`config.mk`:
```
export PLATFORM = ihp-sg13g2
export DESIGN_NAME = mem_arbiter_flat
export DESIGN_NICKNAME = d
export VERILOG_FILES = /design/src/rtl/mem_arbiter_if.sv /design/src/rtl/mem_arbiter.sv /design/src/flat_wrapper.sv
export SDC_FILE = /design/constraint.sdc
export NUM_CORES = 1
export LEC_CHECK = 0
export CORE_ASPECT_RATIO = 1.25
export CORE_MARGIN = 20
export CORE_UTILIZATION = 63
export DETAILED_ROUTE_END_ITERATION = 12
export DONT_BUFFER_PORTS = 1
export GPL_TIMING_DRIVEN = 0
export PLACE_DENSITY = 0.83
export SYNTH_ARGS = -nofsm -noshare
export SYNTH_HDL_FRONTEND = slang
export SYNTH_SLANG_ARGS = --single-unit
```
`constraint.sdc`:
```
create_clock -name clk -period 2.2 [get_ports clk]
set_input_delay 0.44 -clock clk [delete_from_list [all_inputs] [get_ports clk]]
set_output_delay 0.44 -clock clk [all_outputs]
set_load 0.01 [all_outputs]
```
`src/rtl/mem_arbiter_if.sv`:
```
// Bundle of both master ports and the shared memory port of mem_arbiter.
// slave: the arbiter's view. master: the view of the masters plus the memory.
interface mem_arbiter_if #(
  parameter int ADDR_W = 32,
  parameter int DATA_W = 32
);
  localparam int MW = DATA_W / 8;

  logic [ADDR_W-1:0] m0_addr,  m1_addr;
  logic [DATA_W-1:0] m0_wdata, m1_wdata;
  logic [MW-1:0]     m0_wmask, m1_wmask;
  logic              m0_rstrb, m1_rstrb;
  logic [DATA_W-1:0] m0_rdata, m1_rdata;
  logic              m0_rbusy, m1_rbusy;
  logic              m0_wbusy, m1_wbusy;

  logic [ADDR_W-1:0] mem_addr;
  logic [DATA_W-1:0] mem_wdata;
  logic [MW-1:0]     mem_wmask;
  logic              mem_rstrb;
  logic [DATA_W-1:0] mem_rdata;

  logic              proto_err;

  modport slave (
    input  m0_addr, m0_wdata, m0_wmask, m0_rstrb,
    input  m1_addr, m1_wdata, m1_wmask, m1_rstrb,
    output m0_rdata, m0_rbusy, m0_wbusy,
    output m1_rdata, m1_rbusy, m1_wbusy,
    output mem_addr, mem_wdata, mem_wmask, mem_rstrb,
    input  mem_rdata,
    output proto_err
  );

  modport master (
    output m0_addr, m0_wdata, m0_wmask, m0_rstrb,
    output m1_addr, m1_wdata, m1_wmask, m1_rstrb,
    input  m0_rdata, m0_rbusy, m0_wbusy,
    input  m1_rdata, m1_rbusy, m1_wbusy,
    input  mem_addr, mem_wdata, mem_wmask, mem_rstrb,
    output mem_rdata,
    input  proto_err
  );
endinterface

```
`src/rtl/mem_arbiter.sv`:
```
// Two-master round-robin arbiter for the single-cycle-latency memory port.
// Uncontended strobes pass straight through; a losing strobe parks in a
// one-deep per-port slot and competes again from the next cycle.
module mem_arbiter #(
  parameter int ADDR_W = 32,
  parameter int DATA_W = 32
) (
  input  logic          clk,
  input  logic          rstn,
  mem_arbiter_if.slave  bus
);
  localparam int MW = DATA_W / 8;

  typedef struct packed {
    logic              wr;
    logic [ADDR_W-1:0] addr;
    logic [DATA_W-1:0] wdata;
    logic [MW-1:0]     wmask;
  } req_t;

  req_t [1:0]             live, slot;
  req_t                   sel;
  logic [1:0]             slot_v, req_new, cand;
  logic                   gnt_any, gnt;
  logic                   last_grant, ret_v, ret_port, perr;
  logic [1:0][DATA_W-1:0] hold;

  // Live requests; a write mask wins over a simultaneous read strobe.
  // Gated by reset so nothing reaches memory while rstn is low.
  assign live[0]    = {(|bus.m0_wmask), bus.m0_addr, bus.m0_wdata, bus.m0_wmask};
  assign live[1]    = {(|bus.m1_wmask), bus.m1_addr, bus.m1_wdata, bus.m1_wmask};
  assign req_new[0] = rstn & (bus.m0_rstrb | (|bus.m0_wmask));
  assign req_new[1] = rstn & (bus.m1_rstrb | (|bus.m1_wmask));

  // Pick the winner: the sole candidate, else the port not granted last.
  always_comb begin
    cand    = slot_v | req_new;
    gnt_any = |cand;
    gnt     = (&cand) ? ~last_grant : ~cand[0];
    sel     = slot_v[gnt] ? slot[gnt] : live[gnt];
  end

  // Drive the memory port only during a grant, zeros otherwise.
  always_comb begin
    bus.mem_addr  = '0;
    bus.mem_wdata = '0;
    bus.mem_wmask = '0;
    bus.mem_rstrb = 1'b0;
    if (gnt_any) begin
      bus.mem_addr  = sel.addr;
      bus.mem_wdata = sel.wdata;
      bus.mem_wmask = sel.wr ? sel.wmask : '0;
      bus.mem_rstrb = ~sel.wr;
    end
  end

  // Per-port slot: clear on grant, capture a losing strobe when empty.
  // A strobe that arrives while the slot is full is dropped and flagged.
  always_ff @(posedge clk or negedge rstn) begin
    if (!rstn) begin
      slot_v <= '0;
      slot   <= '0;
      perr   <= 1'b0;
    end else begin
      for (int i = 0; i < 2; i++) begin
        if (slot_v[i]) begin
          if (req_new[i]) perr <= 1'b1;
          if (gnt_any && gnt == 1'(i)) slot_v[i] <= 1'b0;
        end else if (req_new[i] && !(gnt_any && gnt == 1'(i))) begin
          slot_v[i] <= 1'b1;
          slot[i]   <= live[i];
        end
      end
    end
  end

  // Fairness pointer, read-return tracking and per-port read hold registers.
  always_ff @(posedge clk or negedge rstn) begin
    if (!rstn) begin
      last_grant <= 1'b1;
      ret_v      <= 1'b0;
      ret_port   <= 1'b0;
      hold       <= '0;
    end else begin
      if (gnt_any) last_grant <= gnt;
      ret_v    <= gnt_any & ~sel.wr;
      ret_port <= gnt;
      if (ret_v) hold[ret_port] <= bus.mem_rdata;
    end
  end

  // Return data goes straight through in the return cycle, else the hold copy.
  assign bus.m0_rdata  = (ret_v && !ret_port) ? bus.mem_rdata : hold[0];
  assign bus.m1_rdata  = (ret_v &&  ret_port) ? bus.mem_rdata : hold[1];
  assign bus.m0_rbusy  = slot_v[0] & ~slot[0].wr;
  assign bus.m0_wbusy  = slot_v[0] &  slot[0].wr;
  assign bus.m1_rbusy  = slot_v[1] & ~slot[1].wr;
  assign bus.m1_wbusy  = slot_v[1] &  slot[1].wr;
  assign bus.proto_err = perr;
endmodule

```
`src/flat_wrapper.sv`:
```
// flat-port wrapper written by rule: the top's interface ports become plain ports
module mem_arbiter_flat 
#(
  parameter int ADDR_W = 32,
  parameter int DATA_W = 32
)
  (clk, rstn, bus_m0_addr, bus_m0_wdata, bus_m0_wmask, bus_m0_rstrb, bus_m1_addr, bus_m1_wdata, bus_m1_wmask, bus_m1_rstrb, bus_m0_rdata, bus_m0_rbusy, bus_m0_wbusy, bus_m1_rdata, bus_m1_rbusy, bus_m1_wbusy, bus_mem_addr, bus_mem_wdata, bus_mem_wmask, bus_mem_rstrb, bus_mem_rdata, bus_proto_err);
  mem_arbiter_if #(.ADDR_W(ADDR_W), .DATA_W(DATA_W)) bus_i ();
  input  logic clk;
  input  logic rstn;
  input wire logic [$bits(bus_i.m0_addr)-1:0] bus_m0_addr;
  input wire logic [$bits(bus_i.m0_wdata)-1:0] bus_m0_wdata;
  input wire logic [$bits(bus_i.m0_wmask)-1:0] bus_m0_wmask;
  input wire logic [$bits(bus_i.m0_rstrb)-1:0] bus_m0_rstrb;
  input wire logic [$bits(bus_i.m1_addr)-1:0] bus_m1_addr;
  input wire logic [$bits(bus_i.m1_wdata)-1:0] bus_m1_wdata;
  input wire logic [$bits(bus_i.m1_wmask)-1:0] bus_m1_wmask;
  input wire logic [$bits(bus_i.m1_rstrb)-1:0] bus_m1_rstrb;
  output wire logic [$bits(bus_i.m0_rdata)-1:0] bus_m0_rdata;
  output wire logic [$bits(bus_i.m0_rbusy)-1:0] bus_m0_rbusy;
  output wire logic [$bits(bus_i.m0_wbusy)-1:0] bus_m0_wbusy;
  output wire logic [$bits(bus_i.m1_rdata)-1:0] bus_m1_rdata;
  output wire logic [$bits(bus_i.m1_rbusy)-1:0] bus_m1_rbusy;
  output wire logic [$bits(bus_i.m1_wbusy)-1:0] bus_m1_wbusy;
  output wire logic [$bits(bus_i.mem_addr)-1:0] bus_mem_addr;
  output wire logic [$bits(bus_i.mem_wdata)-1:0] bus_mem_wdata;
  output wire logic [$bits(bus_i.mem_wmask)-1:0] bus_mem_wmask;
  output wire logic [$bits(bus_i.mem_rstrb)-1:0] bus_mem_rstrb;
  input wire logic [$bits(bus_i.mem_rdata)-1:0] bus_mem_rdata;
  output wire logic [$bits(bus_i.proto_err)-1:0] bus_proto_err;
  assign bus_i.m0_addr = bus_m0_addr;
  assign bus_i.m0_wdata = bus_m0_wdata;
  assign bus_i.m0_wmask = bus_m0_wmask;
  assign bus_i.m0_rstrb = bus_m0_rstrb;
  assign bus_i.m1_addr = bus_m1_addr;
  assign bus_i.m1_wdata = bus_m1_wdata;
  assign bus_i.m1_wmask = bus_m1_wmask;
  assign bus_i.m1_rstrb = bus_m1_rstrb;
  assign bus_m0_rdata = bus_i.m0_rdata;
  assign bus_m0_rbusy = bus_i.m0_rbusy;
  assign bus_m0_wbusy = bus_i.m0_wbusy;
  assign bus_m1_rdata = bus_i.m1_rdata;
  assign bus_m1_rbusy = bus_i.m1_rbusy;
  assign bus_m1_wbusy = bus_i.m1_wbusy;
  assign bus_mem_addr = bus_i.mem_addr;
  assign bus_mem_wdata = bus_i.mem_wdata;
  assign bus_mem_wmask = bus_i.mem_wmask;
  assign bus_mem_rstrb = bus_i.mem_rstrb;
  assign bus_i.mem_rdata = bus_mem_rdata;
  assign bus_proto_err = bus_i.proto_err;
  mem_arbiter #(.ADDR_W(ADDR_W), .DATA_W(DATA_W)) u_core (.clk(clk), .rstn(rstn), .bus(bus_i));
endmodule
```
Word level (Yosys, flattened, before mapping) --
Cells that the tools add are included.
Storage, ports and cells: register bits after elaboration 208, input port bits 172, output and inout bits 138, word-level logic and storage cells 80
Cells by class: $lt $le $gt $ge 3, multiplexer cells 28, bitwise operators 18, reductions and logical operators 16
Operators with widths (count):
- $mux 69 | 5
- $mux 32 | 5
- $bwmux 64 | 1
- $demux 32 s1 | 1
- $mux 1 | 14
- $mux 4 | 2
- $not 1->1 | 8
- $reduce_or 4->1 | 2
- $and 1x1->1 | 7
- $logic_and 1x1->1 | 7
- $reduce_and 2->1 | 3
- $lt 1x2->1 const B | 2
- $logic_not 1->1 | 3
- $or 1x1->1 | 2
- $or 2x2->2 | 1
- $reduce_or 2->1 | 1
- $ge 1x1->1 const B | 1

Logic depth before layout (Yosys ltp) --
Gate-level depths: netlist (run 1).
depth after elaboration 12, depth in mapped cells 10

Least setup slack after synthesis (run 1) --
Ideal clock, no wire load.
path kind input to output, from input port bus_m1_wmask[3], to output port bus_mem_addr[0], arrival 1524 ps, data required time 1760 ps, slack 236 ps, stages on the path 8, path through nor4_2 > a21oi_2 > a221oi_1 > buf_8 > buf_8 > buf_8 > a221oi_1 > nor3_1
On the way: longest elaborated chain between the ends 10
RTL lines:
- from (decl) | RTL line flat_wrapper.sv:17 | input wire logic [$bits(bus_i.m1_wmask)-1:0] bus_m1_wmask;
- $reduce_or 4->1 (*) | RTL line mem_arbiter.sv:33 | assign req_new[1] = rstn & (bus.m1_rstrb | (|bus.m1_wmask));
- $or 1x1->1 (*) | RTL line mem_arbiter.sv:33
- $and 1x1->1 (*) | RTL line mem_arbiter.sv:33
- $or 2x2->2 (*) | RTL line mem_arbiter.sv:37 | cand = slot_v | req_new;
- $reduce_and 2->1 | RTL line mem_arbiter.sv:39 | gnt = (&cand) ? ~last_grant : ~cand[0];
- $mux 1 | RTL line mem_arbiter.sv:39
- $mux 69 (implied by the code) or $mux 1 (tied branches) (2 in series) | RTL line mem_arbiter.sv:40 | sel = slot_v[gnt] ? slot[gnt] : live[gnt];
- $mux 69 | RTL line mem_arbiter.sv:40
- $mux 32 (*) | RTL line mem_arbiter.sv:49 | if (gnt_any) begin
- to (decl) | RTL line flat_wrapper.sv:25 | output wire logic [$bits(bus_i.mem_addr)-1:0] bus_mem_addr;
Mark *: on every way between the ends. The rest lies on a longest branch, timed or not. The select of a mux whose other input is x is not followed.

Worst setup path after layout (run 1) --
from input port bus_m0_wmask[2], to output port bus_mem_wdata[20]
On the way: longest elaborated chain between the ends 10
RTL lines:
- from (decl) | RTL line flat_wrapper.sv:13 | input wire logic [$bits(bus_i.m0_wmask)-1:0] bus_m0_wmask;
- $reduce_or 4->1 (*) | RTL line mem_arbiter.sv:32 | assign req_new[0] = rstn & (bus.m0_rstrb | (|bus.m0_wmask));
- $or 1x1->1 (*) | RTL line mem_arbiter.sv:32
- $and 1x1->1 (*) | RTL line mem_arbiter.sv:32
- $or 2x2->2 (*) | RTL line mem_arbiter.sv:37
- $reduce_and 2->1 or $not 1->1 (tied branches) | RTL line mem_arbiter.sv:39
- $mux 1 | RTL line mem_arbiter.sv:39
- $mux 69 (implied by the code) or $mux 1 (tied branches) (2 in series) | RTL line mem_arbiter.sv:40
- $mux 69 | RTL line mem_arbiter.sv:40
- $mux 32 (*) | RTL line mem_arbiter.sv:49
- to (decl) | RTL line flat_wrapper.sv:26 | output wire logic [$bits(bus_i.mem_wdata)-1:0] bus_mem_wdata;
Marks and branches as above.

==> out/summary.md, run 1 <==
The run finished, with violations left. The checks that failed: setup timing. For this design the ratio of total power to cell area is 768 mW/mm^2.

The worst pin sits at a relative slew slack of 84.9%. Relative to the synthesized area, the layout overhead comes to 21.6%. TritonCTS built the clock tree. For the total CTS buffers, the log shows 31. For the total placed instance area, the log shows 0.0202 sq mm. Initial antenna violation count: 1.

The repair_antennas step left the layout with diodes totalling 0. The multi-input logic area is 0.00864 sq mm. The run gives 661 nW as the cell leakage power. The width of the chip was 198 um; the insertion delay to the later sink of the worst-skew pair was 0.30 ns. Data on the critical path is required at its endpoint by 1.76 ns. When the netlist entered floorplanning its net count stood at 1105. Setup violations remaining at the end of the flow were counted as 68.

The worst setup path is of the input pin to output port kind. Once detail routing completed, the nets flagged for antenna violations numbered 0. The CTS clock-pin slew for the worst setup and hold paths is 0.03 ns, and the tapcell count is 0. The count of synthesis-stage warnings from yosys was 1; the per-cell routed wire length was 43.2 um.

The first global-routing pass estimated 67800 um of wire. The smallest clock period supported by the final layout is computed as 2.35 ns. The clock tree synthesis step divided the H-tree into 2 levels. Summing over every cut layer, the via total after detailed routing is 8199.

The transition time of the tightest slew-check pin was 0.380 ns. In this run the worst hold path is classified as input pin to async pin. For the number of slew-limit violations in the final report, the log shows 0.

The via count of the first global-routing pass was 8328. The half-perimeter wire length after placement is 34300 um, and the fraction of final layout cells with drive strength greater than 1 is 22.1%. After the last flow step, the layout net total stands at 1274. Based on the critical path, the design can be clocked at up to 425 MHz.

The mean cell area of the mapped netlist works out to 21.0 sq um. Global routing consumed, over all layers together, 12.9% of the routing resources. 310 I/O pins were placed. The worst reg2reg path depth came out at 10. STA classifies the critical path endpoint as an output port. In this run the worst setup path begins at bus_m0_wmask[2]. The first detailed-routing pass took 4 iterations. The most critical setup path has its endpoint at bus_mem_wdata[20]. Max-cap violations in this run came to 0. The setup slack after layout is -0.150 ns. Setup repair after global routing could not meet its margin everywhere. The run gives 1048 as the number of filler cells placed in the layout. The maximum fanout along the worst path was 8; the total length of routed wires was 47600 um. The run gives 18.3 mW as the total power.

The number of different library cells used by synthesis comes to 24. Buffers inserted to repair hold after CTS numbered 0. The tools report the pin count of the biggest net entering global routing as 211. The post-route cell area came out at 0.0238 sq mm. The endpoint identified for the worst register-to-register timing path is u_core.slot[76]$_DFFE_PN0P_.

The logs give 0.43 ns for the register-to-register setup slack and 64.5% for the initial core utilization. For the cell count after synthesis, the log shows 933. STA classifies the critical path startpoint as an input pin. For the number of remaining DRC errors, the log shows 0. After layout, the worst path uses 107% of the clock period. After the first detailed-routing iteration, the DRC count stood at 688. The run gives 0 as the max-fanout violation count.

Number of clock sinks: 208. The netlist area before placement is 0.0196 sq mm, and the via density per instance is 7.44. After synthesis, flip-flops and latches occupy 52.0% of the total area. The number of hold violations in the final report was 0; the maximum ir drop on the vdd rail was 13400 uV. The congestion estimate from routability-driven global placement came to 0.589.

The startpoint of the worst register-to-register path was u_core.slot_v[0]$_DFF_PN0_. The synthesized design contains 208 register bits. The initialized floorplan defines 51 standard-cell rows. The clock arrives with 0.00914 ns of skew. Global routing finished with a remaining overflow of 0.

The area of all sequential standard cells is 0.0102 sq mm, and the worst hold margin is 0.249 ns. For the placeable core area, the log shows 0.0304 sq mm. No sink is reached through more buffers than the 3 on the longest clock path. The port buffer count works out to 0. The tools report the root cell of the clock tree as sg13g2_buf_8. The critical path arrival was 1.91 ns.

The die is 237 um tall. The die covers 0.0469 sq mm.
## layout by cell type, fill, tap and decap left out, types with 3 or more instances in the layout
master and count:
sg13g2_mux2_1 201, sg13g2_a21oi_1 3, sg13g2_buf_2 23, sg13g2_buf_1 104, sg13g2_and2_1 67, sg13g2_dfrbpq_1 208
sg13g2_nor3_2 65, sg13g2_nand2b_1 64, sg13g2_nor2b_1 52, sg13g2_buf_4 20, sg13g2_nor4_2 3, sg13g2_nor2b_2 20
sg13g2_buf_16 52, sg13g2_buf_8 55, sg13g2_inv_1 5, sg13g2_a221oi_1 67, sg13g2_nor2_1 5, sg13g2_o21ai_1 69
sg13g2_mux4_1 4, sg13g2_nand2_1 5
## synth_stat cells
| library cell | number | area share, % |
|---|---|---|
| sg13g2_buf_4 | 5 | 0.37 |
| sg13g2_mux4_1 | 4 | 0.78 |
| sg13g2_a21o_1 | 1 | 0.065 |
| sg13g2_a22oi_1 | 1 | 0.055 |
| sg13g2_dfrbpq_1 | 208 | 52 |
| sg13g2_buf_16 | 1 | 0.23 |
| sg13g2_nand2b_1 | 64 | 3.0 |
| sg13g2_a21oi_2 | 1 | 0.074 |
| sg13g2_nand2b_2 | 1 | 0.074 |
| sg13g2_nand2_1 | 7 | 0.26 |
| sg13g2_nor2_1 | 5 | 0.19 |
| sg13g2_buf_2 | 7 | 0.32 |
| sg13g2_nor3_1 | 65 | 3.0 |
| sg13g2_and2_1 | 67 | 3.1 |
| sg13g2_buf_1 | 37 | 1.4 |
| sg13g2_nor2b_1 | 72 | 3.3 |
| sg13g2_a21oi_1 | 3 | 0.14 |
| sg13g2_inv_1 | 7 | 0.19 |
| sg13g2_buf_8 | 35 | 4.2 |
| sg13g2_nor4_2 | 3 | 0.33 |
| sg13g2_nand3b_1 | 2 | 0.13 |
| sg13g2_o21ai_1 | 69 | 3.2 |
| sg13g2_mux2_1 | 201 | 19 |
| sg13g2_a221oi_1 | 67 | 5.0 |
## sequential cells by signal, indices dropped and copies added, names as in the netlist
register	count
u_core.slot	138
u_core.hold	64
u_core.ret_port	1
u_core.bus.proto_err	1
u_core.slot_v	2
u_core.last_grant	1
u_core.ret_v	1
## layout make-up
cell class | instances | share of cell area, %
inverter | 7 | 0.335
clock buffer | 33 | 5.83
timing repair buffer | 137 | 8.36
sequential | 208 | 42.8
buffer | 84 | 6.42
multi-input combinational | 633 | 36.3
## metal layers
layer,up-vias,wire length [um],GRT usage [%]
Metal3,353,21100,20.0
Metal4,4,2840,1.10
Metal2,3980,23600,32.3
Metal5,-,35,0
Metal1,3862,-,-
## power breakdown
group | internal [mW] | switching, mW
sequential | 7.69 | 0.516
combinational | 3.82 | 3.17
clock | 2.00 | 1.09
## worst max-delay path, stage by stage
cell	delay, ns
sg13g2_nor4_2	0.15
sg13g2_buf_1	0.12
sg13g2_buf_2	0.09
sg13g2_nand2_2	0.04
sg13g2_a221oi_1	0.22
sg13g2_buf_8	0.13
sg13g2_buf_16	0.08
sg13g2_buf_1	0.09
sg13g2_buf_8	0.08
sg13g2_buf_8	0.07
sg13g2_buf_16	0.07
sg13g2_o21ai_1	0.07
sg13g2_and2_1	0.10
sg13g2_nor3_2	0.16
## stage by stage
stage / setup WS, ns / util (%) / instances / TNS [ns]
2_1_floorplan: 0.236 / - / 933 / 0
3_3_place_gp: -0.113 / 64.5 / 933 / -2.25
3_5_place_dp: -1.22 / 66.4 / 1011 / -75.41
4_1_cts: -0.0328 / 76.0 / 1084 / -0.234
5_1_grt: -0.234 / 78.5 / 1102 / -10.41
6_report: -0.150 / 78.5 / 1102 / -4.90
## worst min path at each step
stage | from | end | slack (ns) | cells after the start
3_5_place_dp | u_core.slot[8]$_DFFE_PN0P_ | u_core.slot[8]$_DFFE_PN0P_ | 0.31 | 1
3_3_place_gp | u_core.slot[5]$_DFFE_PN0P_ | u_core.slot[5]$_DFFE_PN0P_ | 0.31 | 1
2_1_floorplan | u_core.slot[68]$_DFFE_PN0P_ | u_core.slot[68]$_DFFE_PN0P_ | 0.28 | 2
5_1_grt | bus_m0_wdata[19] | u_core.slot[23]$_DFFE_PN0P_ | 0.24 | 1
6_report | rstn | u_core.slot[10]$_DFFE_PN0P_ | 0.25 | 0
4_1_cts | bus_m0_addr[8] | u_core.slot[44]$_DFFE_PN0P_ | 0.25 | 1
## kinds of logic (layout without fill, tap and decap cells)
| kind of cell | after synthesis | count (layout) | share of synthesized area (%) |
|---|---|---|---|
| simple gates | 286 | 286 | 13.4 |
| mux | 205 | 205 | 19.4 |
| compound gates | 142 | 142 | 8.49 |
| buf+inv | 92 | 261 | 6.71 |
| flops | 208 | 208 | 52.0 |
## timing repair
action,CTS,global route
resized for setup,187,81
endpoints found under the setup margin,70,70
cloned,0,0
setup buffers,40,26
pin swaps,44,56
Note: power is estimated with default switching activity, not from simulation.
==> inputs of run 2 (changes only) <==
Settings changed: CORE_UTILIZATION 63 to 25, PLACE_DENSITY 0.83 to 0.4.
Clock period 2.2 ns to 1.97 ns, I/O delays scaled along.
==> out/summary.md, run 2 (synthesis results as in run 1) <==
The maximum count of clock buffers along a single path is 3 (unchanged), and the fmax is 447 MHz. For the number of slew-limit violations in the final report, the log shows 0 (unchanged). The initial antenna violation count came out at 0 (-1). The relative area change from synthesis to final layout was 23.8%.

The tools report the die footprint as 0.102 sq mm (+120%). The detailed router's first-iteration violation count is 360 (-48%). The net count reported at finish is 1258 (-1.3%).

The logs give 1086 (-1.5%) for the count of non-filler cells in the finished layout and 2 (unchanged) for the number of H-tree branching levels. The tools report the initial core utilization as 25.3% (-39 points). For the data required time of the critical path, the log shows 1.58 ns (-0.18 ns). The tightest min-delay check is of the input pin to async pin type. The overall die height came out at 353 um (+49%). STA classifies the critical path startpoint as an input pin.

The maximum ir drop on the vdd rail came out at 7040 uV (-47%). Clock tree synthesis selected as its root buffer the cell sg13g2_buf_16. The number of hold violations in the final report is 0 (unchanged). For the total length of routed wires, the log shows 58200 um (+22%). Critical path start-end classification: input pin to output port. The number of antenna repair diodes was 0 (unchanged). The run gives 1.84 ns (-0.07 ns) as the critical path arrival.

The number of nets with antenna violations after routing is 0 (unchanged), and the placeable core area is 0.0775 sq mm (+160%). For the tapcell count, the log shows 0 (unchanged). The flow ran to the end, but the final reports show violations. The run gives 69 (+1.5%) as the total setup violations reported at the end of the flow. The final worst clock skew is 0.00899 ns (-0.000150 ns). The last weighted congestion value of the routability-driven placer is 0.587 (-0.39%), and the maximum fanout along the worst path is 8 (unchanged). The CTS clock-pin slew for the worst setup and hold paths came out at 0.03 ns (about the same). The pin count of the biggest net entering global routing came out at 211 (unchanged). Instance count after placement with tap cells included: 1012 (+0.099%).

Leaving out fill and tap cells, the most frequent cell in the layout is sg13g2_dfrbpq_1. The post-route cell area came out at 0.0243 sq mm (+1.9%). STA classifies the critical path endpoint as an output port.

Setup repair after global routing could not meet its margin everywhere. The run gives 0 (unchanged) as the number of remaining DRC errors. The placement row count is 82 (+61%), and the setup slack after layout is -0.269 ns (-0.118 ns). The total iterations of the first detailed-routing run came out at 5 (+1). The tools report the via count of the first global-routing pass as 8446 (+1.4%).

Via density per instance: 7.00 (-5.9%). For the overall fraction of global-route tracks in use, the log shows 7.28% (-5.7 points). The run gives 80200 um (+18%) as the global-route wire length before repair. The cell area power density came out at 876 mW/mm^2 (+14%). The total power was 21.2 mW (+16%). In the final layout, the registers with the most flip-flops are u_core.slot: 138 flops, u_core.hold: 64 flops, u_core.slot_v: 2 flops. The flip-flop count of the largest register after layout is 138 (unchanged).

Ranked by flip-flop count, first place goes to u_core.slot. The total vias in the final route was 7603 (-7.3%). The tools report the worst slack at placement as -1.71 ns (-0.490 ns). The port buffer count was 0 (unchanged); the number of top-level pins was 310 (unchanged). TritonCTS built the clock tree. The fraction of final layout cells with drive strength greater than 1 is 25.0% (+2.9 points), and the transition time of the tightest slew-check pin is 0.497 ns (+0.117 ns). The tools report the worst relative slew slack as 80.2% (-4.7 points). Per-cell routed wire length: 53.6 um (+24%).

The worst path in the final design needs a cycle of 2.24 ns, including I/O delays and setup. The run gives 0 (unchanged) as the aggregate global routing overflow. For the total CTS buffers, the log shows 31 (unchanged). The final reports fail on setup timing.

The number of violations of the max-capacitance limit is 0 (unchanged), and the width of the chip is 290 um (+47%). Insertion delay to the later sink of the worst-skew pair: 0.26 ns (-0.04 ns). Cell leakage power: 3550 nW (+440%).

The run gives 0 (unchanged) as the max-fanout violation count. Dividing the final minimum period by the clock period gives 114%. The half-perimeter wire length after placement is 44900 um (+31%). For the total placed instance area, the log shows 0.0202 sq mm (about the same). For the number of clock sinks, the log shows 208 (unchanged).

The library cells used most frequently in the layout, excluding fill and tap cells, are sg13g2_dfrbpq_1, sg13g2_mux2_1, sg13g2_o21ai_1.
run 2: cell types whose count changed in the layout (fill, tap and decap cells not counted):
cell            change
sg13g2_buf_1       -39
sg13g2_buf_16      +13
sg13g2_buf_2        +6
sg13g2_buf_4        +3
sg13g2_buf_8        +1
sg13g2_inv_1        -1
sg13g2_inv_2        +1
sg13g2_nand2_1      +1
sg13g2_nand2_2      -1
sg13g2_nor2b_1      -5
sg13g2_nor2b_2      +5
run 2: timing repair:
item	4_1_cts	5_1_grt
resized for setup	262	56
setup endpoints to repair	73	142
setup buffers	41	14
pin swaps	45	44
hold buffers	0	0
run 2: path summary, 6_finish.rpt:
check	from	endpoint	slack, ns	cells past startpoint
max	bus_m0_wmask[3]	bus_mem_addr[16]	-0.27	14
min	rstn	u_core.slot[129]$_DFFE_PN0P_	0.25	0
max reg2reg	u_core.slot_v[1]$_DFF_PN0_	u_core.ret_v$_DFF_PN0_	0.22	8
min reg2reg	u_core.slot[5]$_DFFE_PN0P_	u_core.slot[5]$_DFFE_PN0P_	0.31	1
max in group asynchronous	rstn	u_core.hold[26]$_DFFE_PN0P_	1.39	0
min in group clk	bus_m1_addr[2]	u_core.slot[107]$_DFFE_PN0P_	0.26	1
run 2: final cells by class:
type                            instances  area, sq um
Buffer                                 83         1510
Clock buffer                           33         1500
Fill cell                            4935        53300
Inverter                                7         81.6
Multi-Input combinational cell        633         8650
Sequential cell                       208        10200
Timing Repair Buffer                  122         2340
run 2: where the power goes:
| group | internal [mW] | switching (mW) | total, mW |
|---|---|---|---|
| registers | 8.59 | 0.554 | 9.14 |
| clock network | 2.44 | 1.38 | 3.82 |
| logic | 4.58 | 3.70 | 8.28 |
| total | 15.6 | 5.64 | 21.2 |
run 2: critical path: stages:
cell             delay (ns)
sg13g2_nor4_2          0.12
sg13g2_buf_2           0.13
sg13g2_nand2_1         0.07
sg13g2_a221oi_1        0.25
sg13g2_buf_8           0.14
sg13g2_buf_16          0.08
sg13g2_buf_2           0.09
sg13g2_buf_16          0.08
sg13g2_buf_8           0.06
sg13g2_buf_8           0.07
sg13g2_buf_16          0.07
sg13g2_o21ai_1         0.05
sg13g2_and2_1          0.09
sg13g2_nor3_2          0.15
run 2: through the flow:
step | hold WS (ns) | utilization, % | TNS [ns]
3_5_place_dp | 0.307 | 26.0 | -116.84
6_report | 0.253 | 31.3 | -13.90
2_1_floorplan | 0.279 | - | 0
3_3_place_gp | 0.306 | 25.3 | -24.36
5_1_grt | 0.208 | 31.3 | -36.94
4_1_cts | 0.211 | 30.9 | -9.97
run 2: layer usage:
layer / up-vias / GRT usage (%) / wire length [um]
Metal1: 3836 / - / -
Metal2: 3689 / 14.9 / 25500
Metal3: 78 / 14.2 / 32100
Metal4: 0 / 0 / 665
Metal5: - / 0 / 0
